$ cat src/rtl/atm_pkg.sv
// rtl/atm_pkg.sv - shared ATM cell constants and the Tx controller state type
package atm_pkg;

  localparam int ATM_CELL_BYTES = 53;

  typedef enum logic [1:0] {
    IDLE,
    FILL,
    WAIT_CLAV,
    SEND
  } tx_state_e;

endpackage

$ cat src/rtl/utopia_tx_ctrl_if.sv
// rtl/utopia_tx_ctrl_if.sv - switch-core byte stream in, UTOPIA Tx port out
interface utopia_tx_ctrl_if;
  logic [7:0] in_data;
  logic       in_soc;
  logic       in_valid;
  logic       in_ready;
  logic [7:0] tx_data;
  logic       tx_soc;
  logic       tx_en;
  logic       tx_clav;

  modport master (
    output in_data, in_soc, in_valid, tx_clav,
    input  in_ready, tx_data, tx_soc, tx_en
  );

  modport slave (
    input  in_data, in_soc, in_valid, tx_clav,
    output in_ready, tx_data, tx_soc, tx_en
  );
endinterface

$ cat src/rtl/atm_cell_buf.sv
// rtl/atm_cell_buf.sv - one-cell byte store, single write port, registered read port
module atm_cell_buf
  import atm_pkg::*;
#(
  parameter int CELL_BYTES = ATM_CELL_BYTES,
  parameter int ADDR_W     = $clog2(CELL_BYTES)
) (
  input  logic              clk,
  input  logic              rst,
  input  logic              wr_en,
  input  logic [ADDR_W-1:0] wr_addr,
  input  logic [7:0]        wr_data,
  input  logic              rd_en,
  input  logic [ADDR_W-1:0] rd_addr,
  output logic [7:0]        rd_data
);

  logic [7:0] mem [CELL_BYTES];

  always_ff @(posedge clk) begin
    if (wr_en) begin
      mem[wr_addr] <= wr_data;
    end
  end

  // The read register doubles as the Tx data register, so it reads as zero when idle.
  always_ff @(posedge clk) begin
    if (rst || !rd_en) begin
      rd_data <= '0;
    end else begin
      rd_data <= mem[rd_addr];
    end
  end

endmodule

$ cat src/rtl/utopia_tx_ctrl.sv
// rtl/utopia_tx_ctrl.sv - buffers one ATM cell from the core and sends it whole when the PHY has room
module utopia_tx_ctrl
  import atm_pkg::*;
#(
  parameter int CELL_BYTES = ATM_CELL_BYTES
) (
  input  logic            clk,
  input  logic            rst,
  utopia_tx_ctrl_if.slave bus,
  output logic [15:0]     cell_cnt,
  output logic [7:0]      drop_cnt
);

  localparam int IDX_W = $clog2(CELL_BYTES);
  localparam logic [IDX_W-1:0] LAST_IDX = IDX_W'(CELL_BYTES - 1);

  tx_state_e        state, state_nxt;
  logic [IDX_W-1:0] idx, idx_nxt;
  logic [IDX_W-1:0] wr_addr;
  logic             accept, wr_en, rd_en, cell_done, drop_hit;
  logic             tx_soc_q, tx_en_q;
  logic [7:0]       rd_data;

  assign bus.in_ready = (state == IDLE) || (state == FILL);
  assign accept       = bus.in_valid && bus.in_ready;

  always_ff @(posedge clk) begin
    if (rst) begin
      state <= IDLE;
      idx   <= '0;
    end else begin
      state <= state_nxt;
      idx   <= idx_nxt;
    end
  end

  // In FILL, idx holds the index of the last byte written; in SEND it is the read index.
  always_comb begin
    state_nxt = state;
    idx_nxt   = idx;
    wr_en     = 1'b0;
    wr_addr   = '0;
    rd_en     = 1'b0;
    cell_done = 1'b0;
    drop_hit  = 1'b0;
    case (state)
      IDLE: begin
        if (accept) begin
          if (bus.in_soc) begin
            wr_en     = 1'b1;
            state_nxt = FILL;
          end else begin
            drop_hit = 1'b1;
          end
        end
      end
      FILL: begin
        if (accept) begin
          wr_en = 1'b1;
          if (bus.in_soc) begin
            drop_hit = 1'b1;
            idx_nxt  = '0;
          end else begin
            wr_addr = idx + 1'b1;
            if (wr_addr == LAST_IDX) begin
              state_nxt = WAIT_CLAV;
              idx_nxt   = '0;
            end else begin
              idx_nxt = wr_addr;
            end
          end
        end
      end
      WAIT_CLAV: begin
        if (bus.tx_clav) begin
          state_nxt = SEND;
        end
      end
      SEND: begin
        rd_en = 1'b1;
        if (idx == LAST_IDX) begin
          state_nxt = IDLE;
          idx_nxt   = '0;
          cell_done = 1'b1;
        end else begin
          idx_nxt = idx + 1'b1;
        end
      end
      default: state_nxt = IDLE;
    endcase
  end

  atm_cell_buf #(
    .CELL_BYTES(CELL_BYTES),
    .ADDR_W    (IDX_W)
  ) u_buf (
    .clk    (clk),
    .rst    (rst),
    .wr_en  (wr_en),
    .wr_addr(wr_addr),
    .wr_data(bus.in_data),
    .rd_en  (rd_en),
    .rd_addr(idx),
    .rd_data(rd_data)
  );

  always_ff @(posedge clk) begin
    if (rst) begin
      tx_en_q  <= 1'b1;
      tx_soc_q <= 1'b0;
      cell_cnt <= '0;
      drop_cnt <= '0;
    end else begin
      tx_en_q  <= !rd_en;
      tx_soc_q <= rd_en && (idx == '0);
      if (cell_done) begin
        cell_cnt <= cell_cnt + 16'd1;
      end
      if (drop_hit && (drop_cnt != 8'hFF)) begin
        drop_cnt <= drop_cnt + 8'd1;
      end
    end
  end

  assign bus.tx_en   = tx_en_q;
  assign bus.tx_soc  = tx_soc_q;
  assign bus.tx_data = rd_data;

endmodule

$ cat src/flat_wrapper.sv
// flat-port wrapper written by rule: the top's interface ports become plain ports
module utopia_tx_ctrl_flat import atm_pkg::*;
#(
  parameter int CELL_BYTES = ATM_CELL_BYTES
)
  (clk, rst, cell_cnt, drop_cnt, bus_in_data, bus_in_soc, bus_in_valid, bus_tx_clav, bus_in_ready, bus_tx_data, bus_tx_soc, bus_tx_en);
  utopia_tx_ctrl_if bus_i ();
  input  logic clk;
  input  logic rst;
  output logic [15:0] cell_cnt;
  output logic [7:0] drop_cnt;
  input wire logic [$bits(bus_i.in_data)-1:0] bus_in_data;
  input wire logic [$bits(bus_i.in_soc)-1:0] bus_in_soc;
  input wire logic [$bits(bus_i.in_valid)-1:0] bus_in_valid;
  input wire logic [$bits(bus_i.tx_clav)-1:0] bus_tx_clav;
  output wire logic [$bits(bus_i.in_ready)-1:0] bus_in_ready;
  output wire logic [$bits(bus_i.tx_data)-1:0] bus_tx_data;
  output wire logic [$bits(bus_i.tx_soc)-1:0] bus_tx_soc;
  output wire logic [$bits(bus_i.tx_en)-1:0] bus_tx_en;
  assign bus_i.in_data = bus_in_data;
  assign bus_i.in_soc = bus_in_soc;
  assign bus_i.in_valid = bus_in_valid;
  assign bus_i.tx_clav = bus_tx_clav;
  assign bus_in_ready = bus_i.in_ready;
  assign bus_tx_data = bus_i.tx_data;
  assign bus_tx_soc = bus_i.tx_soc;
  assign bus_tx_en = bus_i.tx_en;
  utopia_tx_ctrl #(.CELL_BYTES(CELL_BYTES)) u_core (.clk(clk), .rst(rst), .bus(bus_i), .cell_cnt(cell_cnt), .drop_cnt(drop_cnt));
endmodule
$ cat config.mk
export PLATFORM = ihp-sg13g2
export DESIGN_NAME = utopia_tx_ctrl_flat
export DESIGN_NICKNAME = d
export VERILOG_FILES = /design/src/rtl/atm_pkg.sv /design/src/rtl/utopia_tx_ctrl_if.sv /design/src/rtl/atm_cell_buf.sv /design/src/rtl/utopia_tx_ctrl.sv /design/src/flat_wrapper.sv
export SDC_FILE = /design/constraint.sdc
export NUM_CORES = 1
export LEC_CHECK = 0
export BUFFER_PORTS_ARGS = -buffer_cell sg13g2_buf_2
export CAP_MARGIN = 20
export CELL_PAD_IN_SITES_DETAIL_PLACEMENT = 1
export CELL_PAD_IN_SITES_GLOBAL_PLACEMENT = 1
export CORE_MARGIN = 20
export CORE_UTILIZATION = 45
export CTS_CLUSTER_SIZE = 5
export DETAILED_ROUTE_END_ITERATION = 10
export GPL_TIMING_DRIVEN = 0
export PLACE_DENSITY_LB_ADDON = 0.1
export SYNTH_ARGS = -nofsm -noshare
export SYNTH_HDL_FRONTEND = slang
export SYNTH_SLANG_ARGS = --single-unit
$ cat constraint.sdc
create_clock -name clk -period 2.24 [get_ports clk]
set_clock_uncertainty 0.2 [all_clocks]
set_input_delay 0.224 -clock clk [delete_from_list [all_inputs] [get_ports clk]]
set_output_delay 0.224 -clock clk [all_outputs]
set_load 0.05 [all_outputs]
==> results of run 1 <==
==> routing by layer <==
layer / share of wire (%) / up-vias / global-route usage [%]
Metal4: 3.3 / 12 / 0.515
Metal5: 0.24 / - / 0.0543
Metal3: 47 / 294 / 19.9
Metal2: 50 / 6913 / 27.0
Metal1: - / 7041 / -
==> cell type report <==
class / instances / area (um^2)
Buffer: 184 / 1790
Clock inverter: 1 / 5.44
Fill cell: 4899 / 37500
Timing Repair Buffer: 130 / 1540
Inverter: 9 / 52.6
Clock buffer: 114 / 5150
Tie cell: 466 / 3380
Multi-Input combinational cell: 896 / 15400
Sequential cell: 466 / 22800
==> power by group <==
group	switching [uW]	total, uW	internal (uW)
clock network	3060	10400	7330
logic	345	526	180
registers	27.7	11400	11400
total	3440	22300	18900
==> flip-flops by register name, summed over array words and instances, names as in the netlist <==
signal                cells
u_core.u_buf.mem        424
u_core.bus.tx_en          1
u_core.cell_cnt          16
u_core.u_buf.rd_data      8
u_core.bus.tx_soc         1
u_core.drop_cnt           8
u_core.idx                6
u_core.state              2
==> final timing paths <==
path,to,slack [ns],depth (start not counted)
max,u_core.u_buf.mem[14][0]$_DFFE_PP_,0.05,12
min,u_core.u_buf.mem[7][5]$_DFFE_PP_,0.06,2
max reg2reg,u_core.u_buf.rd_data[3]$_SDFF_PP0_,0.08,10
min reg2reg,u_core.u_buf.mem[8][3]$_DFFE_PP_,0.11,1
==> metrics by stage <==
| step | setup WS [ns] | setup TNS (ns) | area, um^2 |
|---|---|---|---|
| 2_1_floorplan | 0.590 | 0 | 43300 |
| 3_3_place_gp | -0.275 | -1.11 | 43600 |
| 3_5_place_dp | -1.27 | -11.71 | 44200 |
| 4_1_cts | 0.00478 | 0 | 50000 |
| 5_1_grt | 0.00373 | 0 | 50100 |
| 6_report | 0.0458 | 0 | 50100 |
==> cells by family after synthesis <==
| family | share of synthesized area, % |
|---|---|
| AO/OA/AOI/OAI | 1.78 |
| XOR/XNOR | 0.837 |
| buffers and inverters | 4.21 |
| flip-flops | 57.2 |
| multiplexers | 30.8 |
| other | 0.0182 |
| AND/OR/NAND/NOR | 5.09 |
==> timing repair <==
item / CTS / global route
pin swaps: 5 / 4
gates resized for setup: 92 / 23
hold buffers: 10 / 0
endpoints found under the hold margin: 15 / 0
setup endpoints to repair: 70 / 43
==> cell usage in the layout, fill, tap and decap left out <==
master	count
sg13g2_nor2_2	5
sg13g2_mux4_1	100
sg13g2_or3_1	1
sg13g2_tiehi	466
sg13g2_and4_1	5
sg13g2_nor3_1	20
sg13g2_a221oi_1	7
sg13g2_xnor2_1	8
sg13g2_inv_2	2
sg13g2_and3_1	4
sg13g2_buf_2	122
sg13g2_nor2_1	72
sg13g2_nand2b_1	16
sg13g2_a22oi_1	21
sg13g2_nand3b_1	2
sg13g2_or2_1	5
sg13g2_nor4_2	1
sg13g2_xor2_1	15
sg13g2_nor4_1	1
sg13g2_dlygate4sd3_1	10
sg13g2_a21oi_1	25
sg13g2_buf_8	23
sg13g2_buf_4	31
sg13g2_o21ai_1	13
sg13g2_nand4_1	13
sg13g2_a21oi_2	1
sg13g2_or4_1	1
sg13g2_buf_1	125
sg13g2_mux2_2	2
sg13g2_inv_1	8
sg13g2_and2_1	13
sg13g2_mux2_1	466
sg13g2_nand2_1	46
sg13g2_buf_16	117
sg13g2_a21o_1	2
sg13g2_nor2b_1	8
sg13g2_nand3_1	23
sg13g2_dfrbpq_1	466
==> flow_summary.ini, run 1 <==
[detailed_routing]
drt-vias-per-instance = 6.29
wirelength_mm = 101
drt-metal2-wl_mm = 50.1
routed_length_per_placed_instance_um = 44.6
drcViolationCount = 0
drt_pre_antenna_iters = 8
routed-via-count = 14300
metal4_wirelength_mm = 3.38
metal3RoutedLength_mm = 47.3
drt_iter0_drc = 735
ant_nets = 0

[hold_path]
worstHoldPathType = input pin to flop
worst_hold_startpoint = bus_in_data[5]

[synthesis]
postSynth.topFlopCell = sg13g2_dfrbpq_1
sequential_element_share_of_the_synthesized_area_pct = 57.2
ys_ff_latch = 466
netlist-cell-type-count = 34
synthesis.instances = 1556
yosys.area.top_type_share_pct = 57.2
synth_top_cells_by_count = 468 x sg13g2_mux2_1, 466 x sg13g2_dfrbpq_1, 100 x sg13g2_mux4_1
yosys.area.top_type = sg13g2_dfrbpq_1
yosysWarnings = 1
synth_area_um2 = 39900
postSynthAreaPerCell_um2 = 25.6
synth_top_cells_by_area = sg13g2_dfrbpq_1 57%, sg13g2_mux2_1 21%, sg13g2_mux4_1 9.6%
most_common_cell_in_the_synthesized_netlist = sg13g2_mux2_1

[timing]
clock.fmax_ghz = 0.456
setup_viol_count_final = 0
fanout_violations = 1
rsz0062_at_grt = no
final_max_slew_viol_count = 0
finalCriticalPeriod_ns = 2.19
timing.final.crit_share_pct = 98.0
slew_headroom_pct = 83.1
hold_viol_final = 0
fin_worst_hold_slack_ns = 0.0565
worst-slew-pin-transition_ns = 0.425

[power]
static-leakage-power_uw = 2.54
power_density_nw_per_um2 = 445
total_power_uw = 22300
vdd_ir_drop_max_mv = 9.41

[worst_setup_path]
crit_top_cell = sg13g2_buf_2
worst_r2r_startpoint = u_core.state[0]$_SDFFE_PP0P_
setup.worst_path.end_class = flop
critical_path_required_ns = 2.26
timing.critical_path.from_type = input pin
critical-path-slowest-cell = sg13g2_dlygate4sd3_1
worst-setup-path-type = input pin to flop
launch_point_of_the_worst_path = bus_in_soc
critPathMaxStageDelay_ns = 0.38
timing.critical_path.arrival_ns = 2.22
critical_path.max_fanout = 8
path_buf_inv = 7
critPathTopFamily = buffers and inverters
worstPathCellList = dlygate4sd3_1 > buf_2 > nand2b_1 > or2_1 > buf_4 > buf_4 > buf_1 > or4_1 > buf_2 > nor2_1 > buf_2 > mux2_1

[grt]
grt_pass1_vias = 15400
grt.total_usage_pct = 11.7
grt_first_pass_wirelength_mm = 141
antenna_found_initial = 1
grt_max_degree = 17
overflow = 0

[cells_and_area]
final_layout_size_suffix_gt1_share_pct = 13.4
fin_util_pct = 57.2
layout.nets = 2277
final_cell_count_no_fill = 2266
insertedDiodeCount = 0
synthToLayoutAreaGrowth_pct = 25.7

[clock_tree]
clkLatencyLatePin_ns = 0.35
clk_transition_reported_paths_ns = 0.02
total_clock_buffers_created_by_cts = 111
buffers_from_clock_root_to_sink_at_most = 3
cts.htree.levels = 4
post-cts-setup-buffers = 0
numClockSinks = 466
root_buffer_selected_by_cts = sg13g2_buf_16
cts_tree = built

[status]
outcome = finished, violations left
violated_checks = fanout limit

[floorplan]
floorplan.tapcells = 0
die_w_um = 338
die_area_um2 = 114000
ios = 48
initial_core_util_pct = 45.5
fp-row-count = 78
floorplan.core_area_um2 = 87600
die-height_um = 338

[placed_design]
dp_hpwl_mm = 75.3
routabilityCongestion = 0.460
port_buffers = 36
placed_cells_incl_taps = 2141

[flow_run]
maxCapViolCount = 0
Note: power is estimated with default switching activity, not from simulation.
==> inputs of run 2 (changes only) <==
CORE_UTILIZATION = 40   (was 45)
==> flow_summary.ini, run 2 (synthesis gave the netlist of run 1 again) <==
[status]
outcome = finished, violations left
violated_checks = fanout limit

[clock_tree]
clk_transition_reported_paths_ns = 0.02
numClockSinks = 466
buffers_from_clock_root_to_sink_at_most = 3
cts.htree.levels = 4
root_buffer_selected_by_cts = sg13g2_buf_16
total_clock_buffers_created_by_cts = 111
clkLatencyLatePin_ns = 0.34
cts_tree = built

[detailed_routing]
drt_pre_antenna_iters = 5
routed-via-count = 14000
drt_iter0_drc = 695
ant_nets = 0
drt-vias-per-instance = 6.19
drcViolationCount = 0
routed_length_per_placed_instance_um = 45.6
wirelength_mm = 103

[placed_design]
placed_cells_incl_taps = 2141
dp_hpwl_mm = 77.9
routabilityCongestion = 0.479
port_buffers = 36

[worst_setup_path]
critPathMaxStageDelay_ns = 0.27
critical_path_required_ns = 2.23
timing.rr.end = u_core.u_buf.rd_data[2]$_SDFF_PP0_
crit_top_cell = sg13g2_buf_1
worst-r2r-cell-count = 11
launch_point_of_the_worst_path = u_core.state[0]$_SDFFE_PP0P_
setup.worst_path.end_class = flop
timing.critical_path.from_type = flop
worst-setup-path-type = flop to flop
critical-path-slowest-cell = sg13g2_buf_1
critical_path.max_fanout = 8
timing.critical_path.arrival_ns = 2.14
setup.reg_to_reg.worst_slack_ns = 0.09
worst_r2r_startpoint = u_core.state[0]$_SDFFE_PP0P_
worstPathCellList = buf_4 > buf_1 > nor2b_1 > buf_1 > nand2_1 > nor3_1 > buf_1 > buf_1 > a22oi_1 > a21o_1 > nand3_1

[floorplan]
die_area_um2 = 127000
die_w_um = 356
die-height_um = 356
initial_core_util_pct = 40.8
ios = 48
fp-row-count = 82
floorplan.tapcells = 0
floorplan.core_area_um2 = 97700

[cells_and_area]
synthToLayoutAreaGrowth_pct = 26.5
register_with_the_most_flip_flops = u_core.u_buf.mem
top_regs = u_core.u_buf.mem (424), u_core.cell_cnt (16)
insertedDiodeCount = 0
final_layout_size_suffix_gt1_share_pct = 13.6
final_cell_count_no_fill = 2269
most_frequent_standard_cell_in_the_layout_excluding_fill_and_tap_cells = sg13g2_mux2_1
layout.nets = 2280
largest_register_ffs = 424
final_cell_mix = 468 x sg13g2_mux2_1, 466 x sg13g2_tiehi, 465 x sg13g2_dfrbpq_1

[grt]
grt.total_usage_pct = 10.6
antenna_found_initial = 1
grt_pass1_vias = 15400
grt_first_pass_wirelength_mm = 143
grt_max_degree = 17
overflow = 0

[timing]
hold_viol_final = 0
worst-slew-pin-transition_ns = 0.511
clock.fmax_ghz = 0.466
slew_headroom_pct = 79.6
finalCriticalPeriod_ns = 2.15
fin_worst_hold_slack_ns = 0.0460
fanout_violations = 1
timing.final.crit_share_pct = 95.8
setup_viol_count_final = 0
final_max_slew_viol_count = 0

[hold_path]
min_path_cells = 2
worstHoldPathType = input pin to flop
hold_end = u_core.u_buf.mem[2][7]$_DFFE_PP_
worst_hold_startpoint = bus_in_data[7]

[power]
power_density_nw_per_um2 = 443
static-leakage-power_uw = 3.16
vdd_ir_drop_max_mv = 5.22

[flow_run]
maxCapViolCount = 0
-- run 2: metal layers --
metal	vias to the layer above	global-route usage (%)	routed length, um
Metal3	203	18.6	49300
Metal1	7046	-	-
Metal2	6788	24.2	52000
Metal4	10	0.282	2060
Metal5	-	0	110
-- run 2: cell type report --
cell class,count,area (um^2)
fill,5703,47300
sequential,466,22800
multi-input combinational,896,15400
clock buffer,114,5150
tie,466,3380
buffer,181,1920
timing repair buffer,136,1720
inverter,9,56.2
clock inverter,1,5.44
-- run 2: power by group --
group / switching [uW] / internal [uW] / total [uW]
clock network: 3070 / 7330 / 10400
logic: 352 / 181 / 533
registers: 27.0 / 11400 / 11400
total: 3450 / 18900 / 22300
-- run 2: metrics by stage --
step / power [uW] / instance area [um^2] / setup slack, ns / setup TNS [ns] / utilization (%)
floorplan: 11800 / 43300 / 0.590 / 0 / -
global placement: 11900 / 43600 / -0.402 / -2.09 / 44.6
detailed placement: 12000 / 44200 / -1.41 / -17.13 / 45.2
CTS: 22400 / 50200 / -0.00142 / -0.00142 / 51.3
global route: 22800 / 50400 / -0.00494 / -0.00494 / 51.6
finish: 22300 / 50400 / 0.0934 / 0 / 51.6
-- run 2: timing repair --
action | in CTS | in global routing
hold buffers | 6 | 0
hold endpoints to repair | 9 | 0
pin swaps | 6 | 7
setup buffers | 0 | 10
gates resized for setup | 116 | 28
endpoints found under the setup margin | 93 | 65
-- run 2: worst max-delay path: cells and delay by family (launching register included) --
kind | cells | cell delay [ns]
DFF | 1 | 0.18
buffers and inverters | 5 | 0.77
and+or+nand+nor | 4 | 0.43
AOI/OAI and AO/OA | 2 | 0.40
-- run 2: worst max-delay path by stage --
stage,end
after floorplan,u_core.u_buf.mem[12][0]$_DFFE_PP_
after global placement,u_core.u_buf.rd_data[0]$_SDFF_PP0_
after detailed placement,u_core.u_buf.rd_data[7]$_SDFF_PP0_
after CTS,u_core.u_buf.rd_data[7]$_SDFF_PP0_
after global routing,u_core.u_buf.rd_data[0]$_SDFF_PP0_
final,u_core.u_buf.rd_data[2]$_SDFF_PP0_
==> inputs of run 3 (changes only) <==
CORE_UTILIZATION = 23   (was 40)
==> flow_summary.ini, run 3 (synthesis gave the netlist of run 1 again) <==
[timing]
slew_headroom_pct = 76.6
rsz0062_at_grt = yes
finalCriticalPeriod_ns = 2.15
final_max_slew_viol_count = 0
fin_tns_setup_ns = 0
clock.fmax_ghz = 0.466
hold_viol_final = 0
setup_viol_count_final = 0
worst-slew-pin-transition_ns = 0.586
timing.final.crit_share_pct = 95.8
fanout_violations = 1

[floorplan]
die_area_um2 = 208000
floorplan.core_area_um2 = 171000
ios = 48
fp-row-count = 109
floorplan.tapcells = 0
die-height_um = 456
die_w_um = 456
initial_core_util_pct = 23.3

[worst_setup_path]
worst-setup-path-type = flop to flop
critPathTopFamily = buffers and inverters
path_buf_inv = 5
critical_path_required_ns = 2.18
critical-path-slowest-cell = sg13g2_mux4_1
worst_r2r_startpoint = u_core.idx[0]$_SDFFE_PP0P_
timing.critical_path.from_type = flop
setup.worst_path.end_class = flop
worst-r2r-cell-count = 9
worstPathCellList = buf_4 > buf_8 > buf_16 > buf_4 > buf_8 > mux4_1 > mux2_1 > a22oi_1 > nand4_1
timing.rr.end = u_core.u_buf.rd_data[5]$_SDFF_PP0_
critPathMaxStageDelay_ns = 0.30
timing.critical_path.arrival_ns = 2.09
setup.reg_to_reg.worst_slack_ns = 0.09
critical_path.max_fanout = 8

[clock_tree]
clkLatencyLatePin_ns = 0.35
numClockSinks = 466
root_buffer_selected_by_cts = sg13g2_buf_16
cts_tree = built
total_clock_buffers_created_by_cts = 111
clk_transition_reported_paths_ns = 0.03
cts.htree.levels = 4
buffers_from_clock_root_to_sink_at_most = 3

[cells_and_area]
layout.nets = 2286
largest_register_ffs = 424
synthToLayoutAreaGrowth_pct = 27.5
register_with_the_most_flip_flops = u_core.u_buf.mem
final_layout_size_suffix_gt1_share_pct = 14.2
final_design_instance_area_without_fill_um2 = 50800
final_cell_mix = 466 x sg13g2_tiehi, 464 x sg13g2_dfrbpq_1, 463 x sg13g2_mux2_1
most_frequent_standard_cell_in_the_layout_excluding_fill_and_tap_cells = sg13g2_tiehi
top_regs = u_core.u_buf.mem (424), u_core.cell_cnt (16)

[grt]
top_usage_layer = Metal2
grt_use_metal4_pct = 0
grt_pass1_vias = 15500
global_route.usage.metal3_pct = 13.4
grt.total_usage_pct = 7.47
antenna_found_initial = 3
gr-usage-metal2_pct = 16.8
grt_first_pass_wirelength_mm = 161
grt_max_degree = 17
overflow = 0

[placed_design]
dpl-instance-area_um2 = 44200
dp_hpwl_mm = 90.2
port_buffers = 36
routabilityCongestion = 0.461

[detailed_routing]
ant_nets = 0
drt_pre_antenna_iters = 4
wirelength_mm = 120
routed-via-count = 14000
drcViolationCount = 0
drt-metal2-wl_mm = 60.3
drt_iter0_drc = 510
drt-vias-per-instance = 6.13
metal3RoutedLength_mm = 59.3
routed_length_per_placed_instance_um = 52.9
metal4_wirelength_um = 780

[hold_path]
worst_hold_startpoint = bus_in_data[1]
min_path_cells = 2
hold_end = u_core.u_buf.mem[3][1]$_DFFE_PP_
worstHoldPathType = input pin to flop

[power]
vdd_ir_drop_max_mv = 8.02
power_density_nw_per_um2 = 443
static-leakage-power_uw = 7.76

[status]
outcome = finished, violations left
violated_checks = fanout limit

[flow_run]
maxCapViolCount = 0
==> run 3: cell type report <==
type,count,area (um^2)
clock buffer,114,5150
sequential,466,22800
tie,466,3380
clock inverter,1,5.44
inverter,9,54.4
antenna,2,10.9
multi-input combinational,896,15400
buffer,181,2060
timing repair buffer,142,1950
fill,11500,121000
==> run 3: how the worst max path moves through the flow <==
stage	start	to	slack [ns]	cells after the start
6_report	u_core.idx[0]$_SDFFE_PP0P_	u_core.u_buf.rd_data[5]$_SDFF_PP0_	0.09	9
5_1_grt	u_core.idx[0]$_SDFFE_PP0P_	u_core.u_buf.rd_data[1]$_SDFF_PP0_	-0.03	9
4_1_cts	u_core.idx[0]$_SDFFE_PP0P_	u_core.u_buf.rd_data[4]$_SDFF_PP0_	-0.007	9
3_5_place_dp	u_core.idx[1]$_SDFFE_PP0P_	u_core.u_buf.rd_data[1]$_SDFF_PP0_	-1.66	11
3_3_place_gp	u_core.idx[2]$_SDFFE_PP0P_	u_core.u_buf.rd_data[7]$_SDFF_PP0_	-0.61	7
2_1_floorplan	bus_in_soc	u_core.u_buf.mem[12][0]$_DFFE_PP_	0.59	10
==> run 3: timing repair <==
| action | in CTS | in global routing |
|---|---|---|
| endpoints found under the setup margin | 139 | 71 |
| hold endpoints to repair | 19 | 0 |
| resized for setup | 143 | 36 |
| hold buffers | 9 | 0 |
| setup buffers | 5 | 8 |
| pin swaps | 6 | 8 |
==> run 3: metrics by stage <==
step	hold slack [ns]	utilization [%]	worst slack, ns	cells	power [uW]
finish	0.0772	29.7	0.0935	2277	22500
global route	0.0179	29.6	-0.0312	2275	23100
CTS	0.0185	29.4	-0.00703	2268	22600
global placement	0.108	25.4	-0.614	2057	12000
floorplan	0.0968	-	0.590	2021	11800
detailed placement	0.108	25.8	-1.66	2141	12000
==> run 3: per-layer routing <==
| metal | vias up | part of all wire, % |
|---|---|---|
| Metal1 | 7080 | - |
| Metal2 | 6758 | 50 |
| Metal3 | 126 | 49 |
| Metal4 | 0 | 0.65 |
| Metal5 | - | 0 |
==> run 3: power by group <==
part	internal [uW]	switching, uW
Sequential	11400	27.1
Clock	7330	3200
Combinational	188	371
Total	18900	3600
